$ cat src/rtl/nlfsr_pkg.sv
// Shared definitions for the NLFSR period engine: FSM state encoding and
// default widths.
package nlfsr_pkg;

    localparam int unsigned NLFSR_SIZE_DEF  = 32;
    localparam int unsigned NLFSR_CNT_W_DEF = 40;

    typedef enum logic [1:0] {
        ST_IDLE = 2'd0,
        ST_RUN  = 2'd1,
        ST_DONE = 2'd2
    } state_t;

endpackage

$ cat src/rtl/nlfsr_period_cnt.sv
// Shift counter for a period run. Holds the shifts taken so far and the run
// limit captured at start; flags the shift that reaches the limit. A zero
// limit disables the compare and the count simply wraps.
module nlfsr_period_cnt #(
    parameter int CNT_W = 40
) (
    input  logic             clk,
    input  logic             res,
    input  logic             clear,
    input  logic             advance,
    input  logic [CNT_W-1:0] limit_in,
    output logic [CNT_W-1:0] count,
    output logic [CNT_W-1:0] count_next,
    output logic [CNT_W-1:0] limit,
    output logic             hit
);

    // Count register and captured limit.
    always_ff @(posedge clk) begin
        if (!res) begin
            count <= '0;
            limit <= '0;
        end else if (clear) begin
            count <= '0;
            limit <= limit_in;
        end else if (advance) begin
            count <= count_next;
        end
    end

    assign count_next = count + 1'b1;

    // Limit reached on the shift currently being taken.
    assign hit = (limit != '0) && (count_next == limit);

endmodule

$ cat src/rtl/nlfsr_period_engine.sv
// Drives an external tap/XOR stage with the NLFSR state and measures how many
// shifts it takes to return to the seed, stopping early on an all-zero state
// or on the run limit.
//
//   state   | meaning
//   --------+------------------------------------------------------------
//   IDLE    | seeded or reset, waiting for start
//   RUN     | shifting one bit per cycle, tap stage enabled
//   DONE    | run finished; register, period and flags held for readout
module nlfsr_period_engine
    import nlfsr_pkg::*;
#(
    parameter int SIZE  = NLFSR_SIZE_DEF,
    parameter int CNT_W = NLFSR_CNT_W_DEF
) (
    input  logic             clk,
    input  logic             res,
    input  logic             seed_load,
    input  logic [SIZE-1:0]  seed,
    input  logic             start,
    input  logic [CNT_W-1:0] max_cycles,
    input  logic             feedback,
    output logic [SIZE-1:0]  register,
    output logic             tap_en,
    output logic             out_bit,
    output logic             busy,
    output logic             done,
    output logic [CNT_W-1:0] period,
    output logic             full_period,
    output logic             timeout,
    output logic             zero_lock
);

    if (SIZE < 4) begin : g_size_chk
        $error("nlfsr_period_engine: SIZE must be at least 4");
    end
    if (CNT_W <= SIZE) begin : g_cnt_chk
        $error("nlfsr_period_engine: CNT_W must exceed SIZE");
    end

    // 2^SIZE-1 expressed at counter width; CNT_W > SIZE so it always fits.
    localparam logic [CNT_W-1:0] FULL_CNT = {{(CNT_W-SIZE){1'b0}}, {SIZE{1'b1}}};

    state_t           state;
    state_t           state_next;
    logic [SIZE-1:0]  seed_reg;
    logic [SIZE-1:0]  shift_next;

    logic             do_load;
    logic             do_start;
    logic             do_zero_start;
    logic             do_shift;
    logic             end_match;
    logic             end_zero;
    logic             end_limit;

    logic [CNT_W-1:0] cnt;
    logic [CNT_W-1:0] cnt_next;
    logic [CNT_W-1:0] limit;
    logic             limit_hit;

    // Feedback arrives combinationally from the tap stage for the current
    // register value, so the next state is formed in the same cycle.
    assign shift_next = {register[SIZE-2:0], feedback};

    nlfsr_period_cnt #(
        .CNT_W (CNT_W)
    ) u_cnt (
        .clk        (clk),
        .res        (res),
        .clear      (do_start),
        .advance    (do_shift),
        .limit_in   (max_cycles),
        .count      (cnt),
        .count_next (cnt_next),
        .limit      (limit),
        .hit        (limit_hit)
    );

    // State register.
    always_ff @(posedge clk) begin
        if (!res) begin
            state <= ST_IDLE;
        end else begin
            state <= state_next;
        end
    end

    // Next-state decode and datapath strobes; termination checks look at the
    // state about to be shifted in, with return-to-seed taking priority.
    always_comb begin
        state_next    = state;
        do_load       = 1'b0;
        do_start      = 1'b0;
        do_zero_start = 1'b0;
        do_shift      = 1'b0;
        end_match     = 1'b0;
        end_zero      = 1'b0;
        end_limit     = 1'b0;
        case (state)
            ST_IDLE, ST_DONE: begin
                if (seed_load) begin
                    do_load    = 1'b1;
                    state_next = ST_IDLE;
                end else if (start) begin
                    if (register != '0) begin
                        do_start   = 1'b1;
                        state_next = ST_RUN;
                    end else begin
                        do_zero_start = 1'b1;
                        state_next    = ST_DONE;
                    end
                end
            end
            ST_RUN: begin
                do_shift = 1'b1;
                if (shift_next == seed_reg) begin
                    end_match  = 1'b1;
                    state_next = ST_DONE;
                end else if (shift_next == '0) begin
                    end_zero   = 1'b1;
                    state_next = ST_DONE;
                end else if (limit_hit) begin
                    end_limit  = 1'b1;
                    state_next = ST_DONE;
                end
            end
            default: state_next = ST_IDLE;
        endcase
    end

    // NLFSR state, seed copy, measured period and result flags.
    always_ff @(posedge clk) begin
        if (!res) begin
            register    <= '0;
            seed_reg    <= '0;
            period      <= '0;
            full_period <= 1'b0;
            timeout     <= 1'b0;
            zero_lock   <= 1'b0;
        end else begin
            if (do_load) begin
                register    <= seed;
                seed_reg    <= seed;
                period      <= '0;
                full_period <= 1'b0;
                timeout     <= 1'b0;
                zero_lock   <= 1'b0;
            end
            if (do_start) begin
                full_period <= 1'b0;
                timeout     <= 1'b0;
                zero_lock   <= 1'b0;
            end
            if (do_zero_start) begin
                period      <= '0;
                full_period <= 1'b0;
                timeout     <= 1'b0;
                zero_lock   <= 1'b1;
            end
            if (do_shift) begin
                register <= shift_next;
            end
            if (end_match) begin
                period      <= cnt_next;
                full_period <= (cnt_next == FULL_CNT);
            end
            if (end_zero) begin
                period    <= cnt_next;
                zero_lock <= 1'b1;
            end
            if (end_limit) begin
                period  <= limit;
                timeout <= 1'b1;
            end
        end
    end

    assign busy    = (state == ST_RUN);
    assign tap_en  = busy;
    assign done    = (state == ST_DONE);
    assign out_bit = register[SIZE-1];

endmodule

$ cat config.mk
export PLATFORM = ihp-sg13g2
export DESIGN_NAME = nlfsr_period_engine
export DESIGN_NICKNAME = d
export VERILOG_FILES = /design/src/rtl/nlfsr_pkg.sv /design/src/rtl/nlfsr_period_cnt.sv /design/src/rtl/nlfsr_period_engine.sv
export SDC_FILE = /design/constraint.sdc
export NUM_CORES = 1
export LEC_CHECK = 0
export ABC_CLOCK_PERIOD_IN_PS = 2700
export BUFFER_PORTS_ARGS = -buffer_cell sg13g2_buf_2
export CORE_ASPECT_RATIO = 0.7
export CORE_MARGIN = 18
export CORE_UTILIZATION = 59
export CTS_CLUSTER_DIAMETER = 60
export CTS_CLUSTER_SIZE = 7
export DETAILED_ROUTE_END_ITERATION = 10
export GPL_ROUTABILITY_DRIVEN = 0
export GPL_TIMING_DRIVEN = 0
export HOLD_SLACK_MARGIN = 0.02
export PLACE_DENSITY = 0.82
export SYNTH_ARGS = -nofsm -noshare
export SYNTH_HDL_FRONTEND = slang
export SYNTH_SLANG_ARGS = --single-unit
$ cat constraint.sdc
create_clock -name clk -period 2.7 [get_ports clk]
set_clock_uncertainty 0.2 [all_clocks]
set_input_delay 0.27 -clock clk [delete_from_list [all_inputs] [get_ports clk]]
set_output_delay 0.27 -clock clk [all_outputs]
set_load 0.01 [all_outputs]
==> flow_metrics.tcl, run 1 <==
set metrics [dict create \
    synth-simple-area-share_pct 25.1 \
    setup_viol 41 \
    synth-xor-area-share_pct 9.52 \
    insertion_delay_ns 0.38 \
    yosysSeqAreaShare_pct 43.7 \
    first_pass_iters 4 \
    drv_fanout 1 \
    status "complete, but fails checks" \
    hold_viol 0 \
    synth-compound-area-share_pct 11.0 \
    muxShareOfSynthArea_pct 4.11 \
    antenna_found_initial 0 \
    n_antenna_cell 0 \
    cp_max_fo 8 \
    ios 156 \
    die-area_um2 51100 \
    ys_top_cells_by_area "dfrbpq_1 (44%), xnor2_1 (7.2%), nor2_1 (6.1%), a221oi_1 (5.2%), mux2_1 (4.1%)" \
    maxCapViolations 0 \
    setup-tns-final_ns -5.05 \
    hp-class "input port to flip-flop" \
    synth_warnings 1 \
    layout_setup_ws_ns -0.199 \
    synth-main-ff-cell "dfrbpq_1" \
    slew_violations 0 \
    start_util_pct 60.5 \
    crit_chain "buf_16, nand4_1, buf_2, nor4_2, buf_8, buf_8, nand4_1, buf_1, o21ai_1, o21ai_1, or4_1, nor4_2, nand2_2, buf_8, buf_16, buf_16, a221oi_1" \
    synth_top_cell_area_share_pct 43.7 \
    yosys.cell_types.count 34 \
    grt.overflow.total 0 \
    die-height_um 195 \
    grt_first_pass_wirelength_um 90400 \
    yosys.area.top_type "dfrbpq_1" \
    clock-sinks 189 \
    synth_commonest_cells "dfrbpq_1 (189), nor2_1 (179), buf_1 (112)" \
    grt_start_max_net_pins 17 \
    synth_comb_area_leader "simple AND/OR/NAND/NOR gates" \
    power.leakage_nw 630 \
    power.density_nw_per_um2 266 \
    finalCritPeriodShare_pct 107 \
    synth_cells 1358 \
    tightest_slew_ns 0.356 \
    dieWidth_um 262 \
    required_ns 2.70 \
    avgViaCountPerCell 6.39 \
    reg.largest.list "period: 40 flops, u_cnt.count: 40 flops, u_cnt.limit: 40 flops" \
    syn_to_final_growth_pct 34.2 \
    cp_num_buf_inv 8 \
    slew_headroom_pct 85.8 \
    core_area_um2 35000 \
    startpoint "u_cnt.count[0]" \
    crit_arrival_ns 2.90 \
    start_kind "flip-flop" \
    slowest_delay_ns 0.27 \
    cts_root_buf "buf_8" \
    drive_gt1_share_pct 16.3 \
    endpoint_kind "flip-flop" \
    fin_util_pct 81.1 \
    cts-htree-levels 5 \
    cts_tree "done" \
    crit_family "simple AND/OR/NAND/NOR gates" \
    cts_inserted_buffers 49 \
    max_freq_mhz 345 \
    postSynthAreaPerCell_um2 15.6 \
    ir_drop_mv 3.38 \
    cts.reportedPaths.clkPinSlew_ns 0.03 \
    ctsLongestPathBuffers 3 \
    drc 0 \
    hp-start "res" \
    r2r-start "u_cnt.count[0]" \
    syn-cell-area_um2 21200 \
    rows 41 \
    wl_per_cell_um 32.4 \
    final_antenna_net_count 0 \
    synthMostInstantiatedCell "dfrbpq_1" \
    place_hpwl_um 46600 \
    portBuffers 154 \
    critPathKind "flip-flop to flip-flop" \
    vias 12500 \
    first_iter_violations 1273 \
    violations "max-fanout violations, negative setup slack" \
    period_minus_slack_ns 2.90 \
    routed_wl_um 63100 \
    final_nets 2024 \
    ys_ff_latch 189 \
    track_usage_pct 15.5 \
    tapCellCount 0 \
    grt_pass1_vias 12000 \
    cp_slowest_cell "or4_1" \
    rsz0062_at_grt "yes" \
]
[kinds of logic after synthesis]
| group | Yosys count |
|---|---|
| AND/OR/NAND/NOR | 594 |
| XOR/XNOR | 139 |
| other | 1 |
| multiplexers | 48 |
| buffers and inverters | 179 |
| AO/OA/AOI/OAI | 208 |
| flip-flops | 189 |
[path summary, 6_finish.rpt]
path / cells after the start / endpoint / slack [ns]
setup / recovery: 17 / period[21] / -0.20
hold reg to reg: 2 / seed_reg[7] / 0.11
hold / removal: 2 / state[1] / 0.11
setup reg to reg: 17 / period[21] / -0.20
[stage by stage]
stage	power [W]	cells	area [um2]	setup slack (ns)	hold slack, ns
final	0.00756	1948	28400	-0.199	0.106
after global routing	0.00774	1948	28400	-0.273	0.0764
after CTS	0.00749	1942	27900	0.00688	0.0541
after detailed placement	0.00478	1788	24600	-0.560	0.104
after global placement	0.00472	1700	23900	-0.0335	0.101
after floorplan	0.00446	1546	22500	0.353	0.0914
[placed cells by master (no fill, tap or decap), types with 41 or more instances in the layout]
cell           netlist  layout
buf_2               32     200
o21ai_1             60      60
mux2_1              48      48
buf_8                1      49
dlygate4sd3_1        0      75
tiehi                1     189
and2_1              80      78
nand2b_1            47      47
nand4_1             41      41
dfrbpq_1           189     184
a221oi_1            76      76
buf_1              112     194
nand2_1             62      58
xnor2_1            105     105
nand3_1             68      68
nor2_1             179     178
a21oi_1             56      54
[final cells by class]
class,instances,area (um2)
Clock buffer,49,1500
Timing Repair Buffer,364,4140
Tie cell,189,1370
Buffer,138,1270
Sequential cell,189,9270
Multi-Input combinational cell,989,10700
Inverter,27,147
Fill cell,1347,6620
Clock inverter,3,16.3
[per-layer routing]
metal	up-vias	wire length (um)	GRT usage (%)	share of wire, %
Metal5	-	1250	0.627	2.0
Metal4	79	5230	0.947	8.3
Metal3	889	28900	26.6	46
Metal2	5644	27800	34.7	44
Metal1	5841	-	-	-
[what timing repair did]
action | 4_1_cts | 5_1_grt
setup endpoints to repair | 43 | 60
setup buffers | 31 | 16
resized for setup | 76 | 51
hold buffers | 75 | 0
endpoints found under the hold margin | 106 | 0
pin swaps | 38 | 72
[power by group]
| group | switching (W) | internal, W |
|---|---|---|
| registers | 0.0000874 | 0.00396 |
| logic | 0.000469 | 0.000364 |
| clock network | 0.000918 | 0.00176 |
No activity file was read; power rests on OpenSTA's default activity.
==> inputs of run 2 (changes only) <==
ABC_CLOCK_PERIOD_IN_PS = unset   (was 2700)
PLACE_DENSITY = unset   (was 0.82)
PLACE_DENSITY_LB_ADDON = 0.12   (was unset)
==> run 2 against run 1 <==
Against the previous run: the run still ends with max-fanout violations, negative setup slack unresolved; cell count grew 1.2%; critical path depth decreased by 1; power about the same; register-to-register slack better by 0.13 ns; setup slack improved by 0.13 ns; wire length shrank 0.24%; maximum frequency increased by 4.7%; core utilization increased by 0.76 points; first-iteration DRC count fell by 2.0%.
==> flow_metrics.tcl, run 2 (same netlist as run 1, synthesis figures left out) <==
set metrics [dict create \
    layoutNonFillerInstCount 1972 \
    crit_top_cell "buf_8" \
    cts_tree "done" \
    start_kind "flip-flop" \
    slowest_delay_ns 0.24 \
    power.leakage_nw 627 \
    final_antenna_net_count 0 \
    place_hpwl_um 46700 \
    cp_slowest_cell "or4_1" \
    tapCellCount 0 \
    max_freq_mhz 361 \
    die-height_um 195 \
    setup-tns-final_ns -0.348 \
    cts_inserted_buffers 49 \
    vias 12600 \
    first_pass_iters 5 \
    required_ns 2.74 \
    register_area_um2 9270 \
    die-area_um2 51100 \
    maxCapViolations 0 \
    status "complete, but fails checks" \
    finalHoldWorstSlack_ns 0.0750 \
    drv_fanout 1 \
    track_usage_pct 15.6 \
    grt.overflow.total 0 \
    dieWidth_um 262 \
    hp-class "input port to flip-flop" \
    clock-sinks 189 \
    placed_area_um2 24600 \
    drc 0 \
    avgViaCountPerCell 6.39 \
    power.density_nw_per_um2 264 \
    final_cell_mix "buf_1 (219), tiehi (189), buf_2 (182), dfrbpq_1 (182), nor2_1 (176)" \
    cp_max_fo 8 \
    multi_input_comb_area_um2 10700 \
    ir_drop_mv 6.59 \
    cts-htree-levels 5 \
    violations "max-fanout violations, negative setup slack" \
    final_common_cell "buf_1" \
    place_inst 1788 \
    reg.largest.list "period: 40 flops, u_cnt.count: 40 flops, u_cnt.limit: 40 flops" \
    syn_to_final_growth_pct 35.4 \
    ios 156 \
    tightest_slew_ns 0.337 \
    n_antenna_cell 0 \
    layout_setup_ws_ns -0.0689 \
    crit_family "simple AND/OR/NAND/NOR gates" \
    final_nets 2048 \
    grt_pass1_vias 12200 \
    insertion_delay_ns 0.38 \
    cp_num_buf_inv 7 \
    fin_util_pct 81.9 \
    start_util_pct 60.5 \
    setup_viol 16 \
    crit_chain "buf_1, nand3_1, nor4_2, buf_2, buf_8, buf_8, nand4_1, xnor2_1, a22oi_1, nand4_1, or4_1, buf_8, buf_2, buf_8, o21ai_1, a221oi_1" \
    rsz0062_at_grt "yes" \
    finalCritPeriodShare_pct 103 \
    crit_arrival_ns 2.80 \
    critPathKind "flip-flop to flip-flop" \
    routed_wl_um 63000 \
    core_area_um2 35000 \
    ctsLongestPathBuffers 3 \
    antenna_found_initial 0 \
    wl_per_cell_um 31.9 \
    endpoint_kind "flip-flop" \
    hold_viol 0 \
    slew_headroom_pct 86.6 \
    first_iter_violations 1248 \
    rows 41 \
    drive_gt1_share_pct 16.4 \
    final_cell_area_um2 28700 \
    portBuffers 154 \
    cts_root_buf "buf_8" \
    slew_violations 0 \
    cts.reportedPaths.clkPinSlew_ns 0.04 \
    grt_first_pass_wirelength_um 91400 \
    period_minus_slack_ns 2.77 \
    grt_start_max_net_pins 17 \
    num-fill-cells 1308 \
]
run 2: per-layer routing:
metal	track usage [%]	vias to the layer above	wire length [um]
Metal1	-	5891	-
Metal3	27.0	883	29200
Metal2	34.4	5728	27800
Metal5	0.835	-	1340
Metal4	0.620	102	4710
run 2: cell type report:
cell class	count	area share, %
timing repair buffer	389	15.2
inverter	27	0.519
multi-input combinational	989	37.3
clock inverter	3	0.0569
sequential	189	32.3
buffer	137	4.53
clock buffer	49	5.24
tie	189	4.78
run 2: through the flow:
stage / setup WS, ns / total power (W)
floorplan: 0.353 / 0.00446
global placement: -0.209 / 0.00472
detailed placement: -0.770 / 0.00477
CTS: -0.00552 / 0.00750
global route: -0.151 / 0.00773
finish: -0.0689 / 0.00756
run 2: final timing paths:
check / end / startpoint / cells after the start / slack, ns
max reg2reg: period[23] / u_cnt.count[6] / 16 / -0.07
min reg2reg: seed_reg[2] / seed_reg[2] / 2 / 0.11
max: period[23] / u_cnt.count[6] / 16 / -0.07
min: state[1] / res / 2 / 0.08
run 2: power breakdown:
part / switching [W] / internal [W] / total [W]
registers: 0.0000879 / 0.00396 / 0.00405
logic: 0.000470 / 0.000365 / 0.000835
clock network: 0.000919 / 0.00176 / 0.00268
run 2: worst register-to-register path, delay by kind of cell (launching register included):
kind / cells / stage delay, ns
AO/OA/AOI/OAI: 3 / 0.41
XOR/XNOR: 1 / 0.16
buffers and inverters: 7 / 0.74
flip-flops: 1 / 0.17
AND/OR/NAND/NOR: 5 / 0.94
run 2: what timing repair did:
item,CTS,global route
hold buffers,75,0
hold endpoints to repair,106,0
setup endpoints to repair,43,58
setup buffers,42,37
pin swaps,31,71
gates resized for setup,72,80
==> inputs of run 3 (changes only) <==
CTS_CLUSTER_SIZE = 8   (was 7)
SYNTH_HIERARCHICAL = 1   (was unset)
==> run 3 against run 2 <==
Against the previous run: the run still ends with max-fanout violations, negative setup slack unresolved; clock-buffer cell count did not move; flip-flop and latch count did not move; global-route usage down 1.4 points; worst hold slack improved by 0.018 ns; combinational power rose by 5.7%; maximum frequency fell by 13%; critical path depth up 3; cell count decreased by 9.0%; first-iteration DRC count shrank 34%; critical path type unchanged; largest power group unchanged; highest routed layer unchanged.
==> flow_metrics.tcl, run 3 <==
set metrics [dict create \
    status "complete, but fails checks" \
    violations "max-fanout violations, negative setup slack" \
    power.leakage_nw 661 \
    cp_slowest_cell "nand4_1" \
    slew_headroom_pct 81.5 \
    ir_drop_mv 6.82 \
    synth_cells 1206 \
    grt_first_pass_wirelength_um 82000 \
    portBuffers 155 \
    wl_per_cell_um 30.7 \
    power.density_nw_per_um2 270 \
    cts.reportedPaths.clkPinSlew_ns 0.03 \
    drv_fanout 1 \
    track_usage_pct 14.2 \
    die-height_um 193 \
    fin_util_pct 80.9 \
    rsz0062_at_grt "yes" \
    cts_root_buf "buf_8" \
    cp_num_buf_inv 8 \
    endpoint_kind "flip-flop" \
    syn_to_final_growth_pct 34.8 \
    start_util_pct 60.0 \
    crit_chain "buf_2, buf_8, nand4_1, buf_1, or4_1, buf_1, o21ai_1, a21oi_1, nor4_2, and4_1, nand4_1, nor4_2, buf_2, and2_1, buf_8, buf_4, buf_2, a221oi_1, nor3_2" \
    insertion_delay_ns 0.38 \
    final_cell_mix "tiehi (189), dfrbpq_1 (183), buf_2 (179)" \
    drc 0 \
    setup-tns-final_ns -18.31 \
    max_freq_mhz 313 \
    reg.largest.list "period: 40 flops, u_cnt/count: 40 flops, u_cnt/limit: 40 flops" \
    final_common_cell "tiehi" \
    synth-main-ff-cell "dfrbpq_1" \
    final_nets 1870 \
    finalCritPeriodShare_pct 118 \
    grt.overflow.total 0 \
    dieWidth_um 261 \
    grt_pass1_vias 11100 \
    cts_inserted_buffers 49 \
    yosysSeqAreaShare_pct 44.4 \
    period_minus_slack_ns 3.20 \
    layoutNonFillerInstCount 1794 \
    clock-sinks 189 \
    tightest_slew_ns 0.465 \
    synth_commonest_cells "dfrbpq_1 (189), nor2_1 (120), a221oi_1 (81), xnor2_1 (81), and2_1 (80)" \
    postSynthAreaPerCell_um2 17.3 \
    maxCapViolations 0 \
    core_area_um2 34700 \
    ys_top_cells_by_area "dfrbpq_1 (44%), a221oi_1 (5.6%), xnor2_1 (5.6%), nor2_1 (4.2%), xor2_1 (3.6%)" \
    antenna_found_initial 0 \
    drive_gt1_share_pct 22.2 \
    place_hpwl_um 41300 \
    yosys.area.top_type "dfrbpq_1" \
    n_antenna_cell 0 \
    required_ns 2.73 \
    vias 11000 \
    final_antenna_net_count 0 \
    cts-htree-levels 5 \
    ctsLongestPathBuffers 3 \
    critPathKind "flip-flop to flip-flop" \
    ios 156 \
    grt_start_max_net_pins 17 \
    hold_viol 0 \
    place_inst 1624 \
    synthMostInstantiatedCell "dfrbpq_1" \
    avgViaCountPerCell 6.10 \
    first_iter_violations 826 \
    cts_tree "done" \
    hp-class "input port to flip-flop" \
    yosys.cell_types.count 38 \
    start_kind "flip-flop" \
    synth_top_cell_area_share_pct 44.4 \
    syn-cell-area_um2 20900 \
    slew_violations 0 \
    slowest_delay_ns 0.20 \
    synth_warnings 4 \
    power_w 0.00758 \
    setup_viol 43 \
    tapCellCount 0 \
    rows 41 \
    cp_max_fo 8 \
    crit_arrival_ns 3.23 \
    layout_setup_ws_ns -0.499 \
    routed_wl_um 55100 \
    crit_top_cell "buf_2" \
    crit_family "simple AND/OR/NAND/NOR gates" \
    first_pass_iters 5 \
    die-area_um2 50400 \
    ys_ff_latch 189 \
]
==> run 3: metal layers <==
layer / wire length [um] / global-route usage (%) / vias up
Metal1: - / - / 5382
Metal2: 25100 / 32.5 / 5002
Metal3: 26900 / 24.9 / 549
Metal4: 2990 / 0.230 / 17
Metal5: 84 / 0 / -
==> run 3: worst paths after layout <==
check,from,end,slack [ns],cells after the start
worst min-delay path,res,register[15],0.09,5
worst max register to register,u_cnt/count[7],period[28],-0.50,19
worst max-delay path,u_cnt/count[7],period[28],-0.50,19
worst min register to register,period[30],period[30],0.10,2
==> run 3: stage by stage <==
| step | hold WS (ns) | cell area [um2] | worst slack (ns) |
|---|---|---|---|
| final | 0.0935 | 28100 | -0.499 |
| after detailed placement | 0.0895 | 24200 | -1.31 |
| after floorplan | 0.0914 | 22200 | 0.185 |
| after global placement | 0.0849 | 23600 | -0.497 |
| after global routing | 0.0654 | 28100 | -0.615 |
| after CTS | 0.0603 | 27900 | -0.398 |
==> run 3: tightest hold or removal path, stage by stage <==
cell and delay (ns):
buf_2 0.06, inv_1 0.05, buf_8 0.08, buf_1 0.12
nor2_1 0.05
==> run 3: cell type report <==
type / instances / area [um2]
flip-flops and latches: 189 / 9270
repair buffers: 355 / 4280
fillers: 1310 / 6640
multi-input cells: 878 / 10100
clock inverters: 3 / 16.3
clock buffers: 49 / 1500
inverters: 24 / 132
tie cells: 189 / 1370
plain buffers: 107 / 1400
==> run 3: cells by family after synthesis <==
kind of cell    after synthesis  share of synthesized area (%)
other cells                   2                         0.0696
flops                       189                           44.4
simple gates                531                           25.5
mux                          40                           3.48
compound gates              174                           9.85
xor+xnor                    133                           9.26
buf+inv                     137                           7.44
==> run 3: what timing repair did <==
| action | CTS | global route |
|---|---|---|
| resized for setup | 100 | 19 |
| hold buffers | 76 | 0 |
| pin swaps | 53 | 19 |
| hold endpoints to repair | 106 | 0 |
| setup buffers | 32 | 18 |
| setup endpoints to repair | 44 | 44 |
==> run 3: where the power goes <==
group | switching [W] | internal [W]
combinational | 0.000434 | 0.000449
sequential | 0.0000984 | 0.00396
clock | 0.000882 | 0.00176
total | 0.00141 | 0.00617
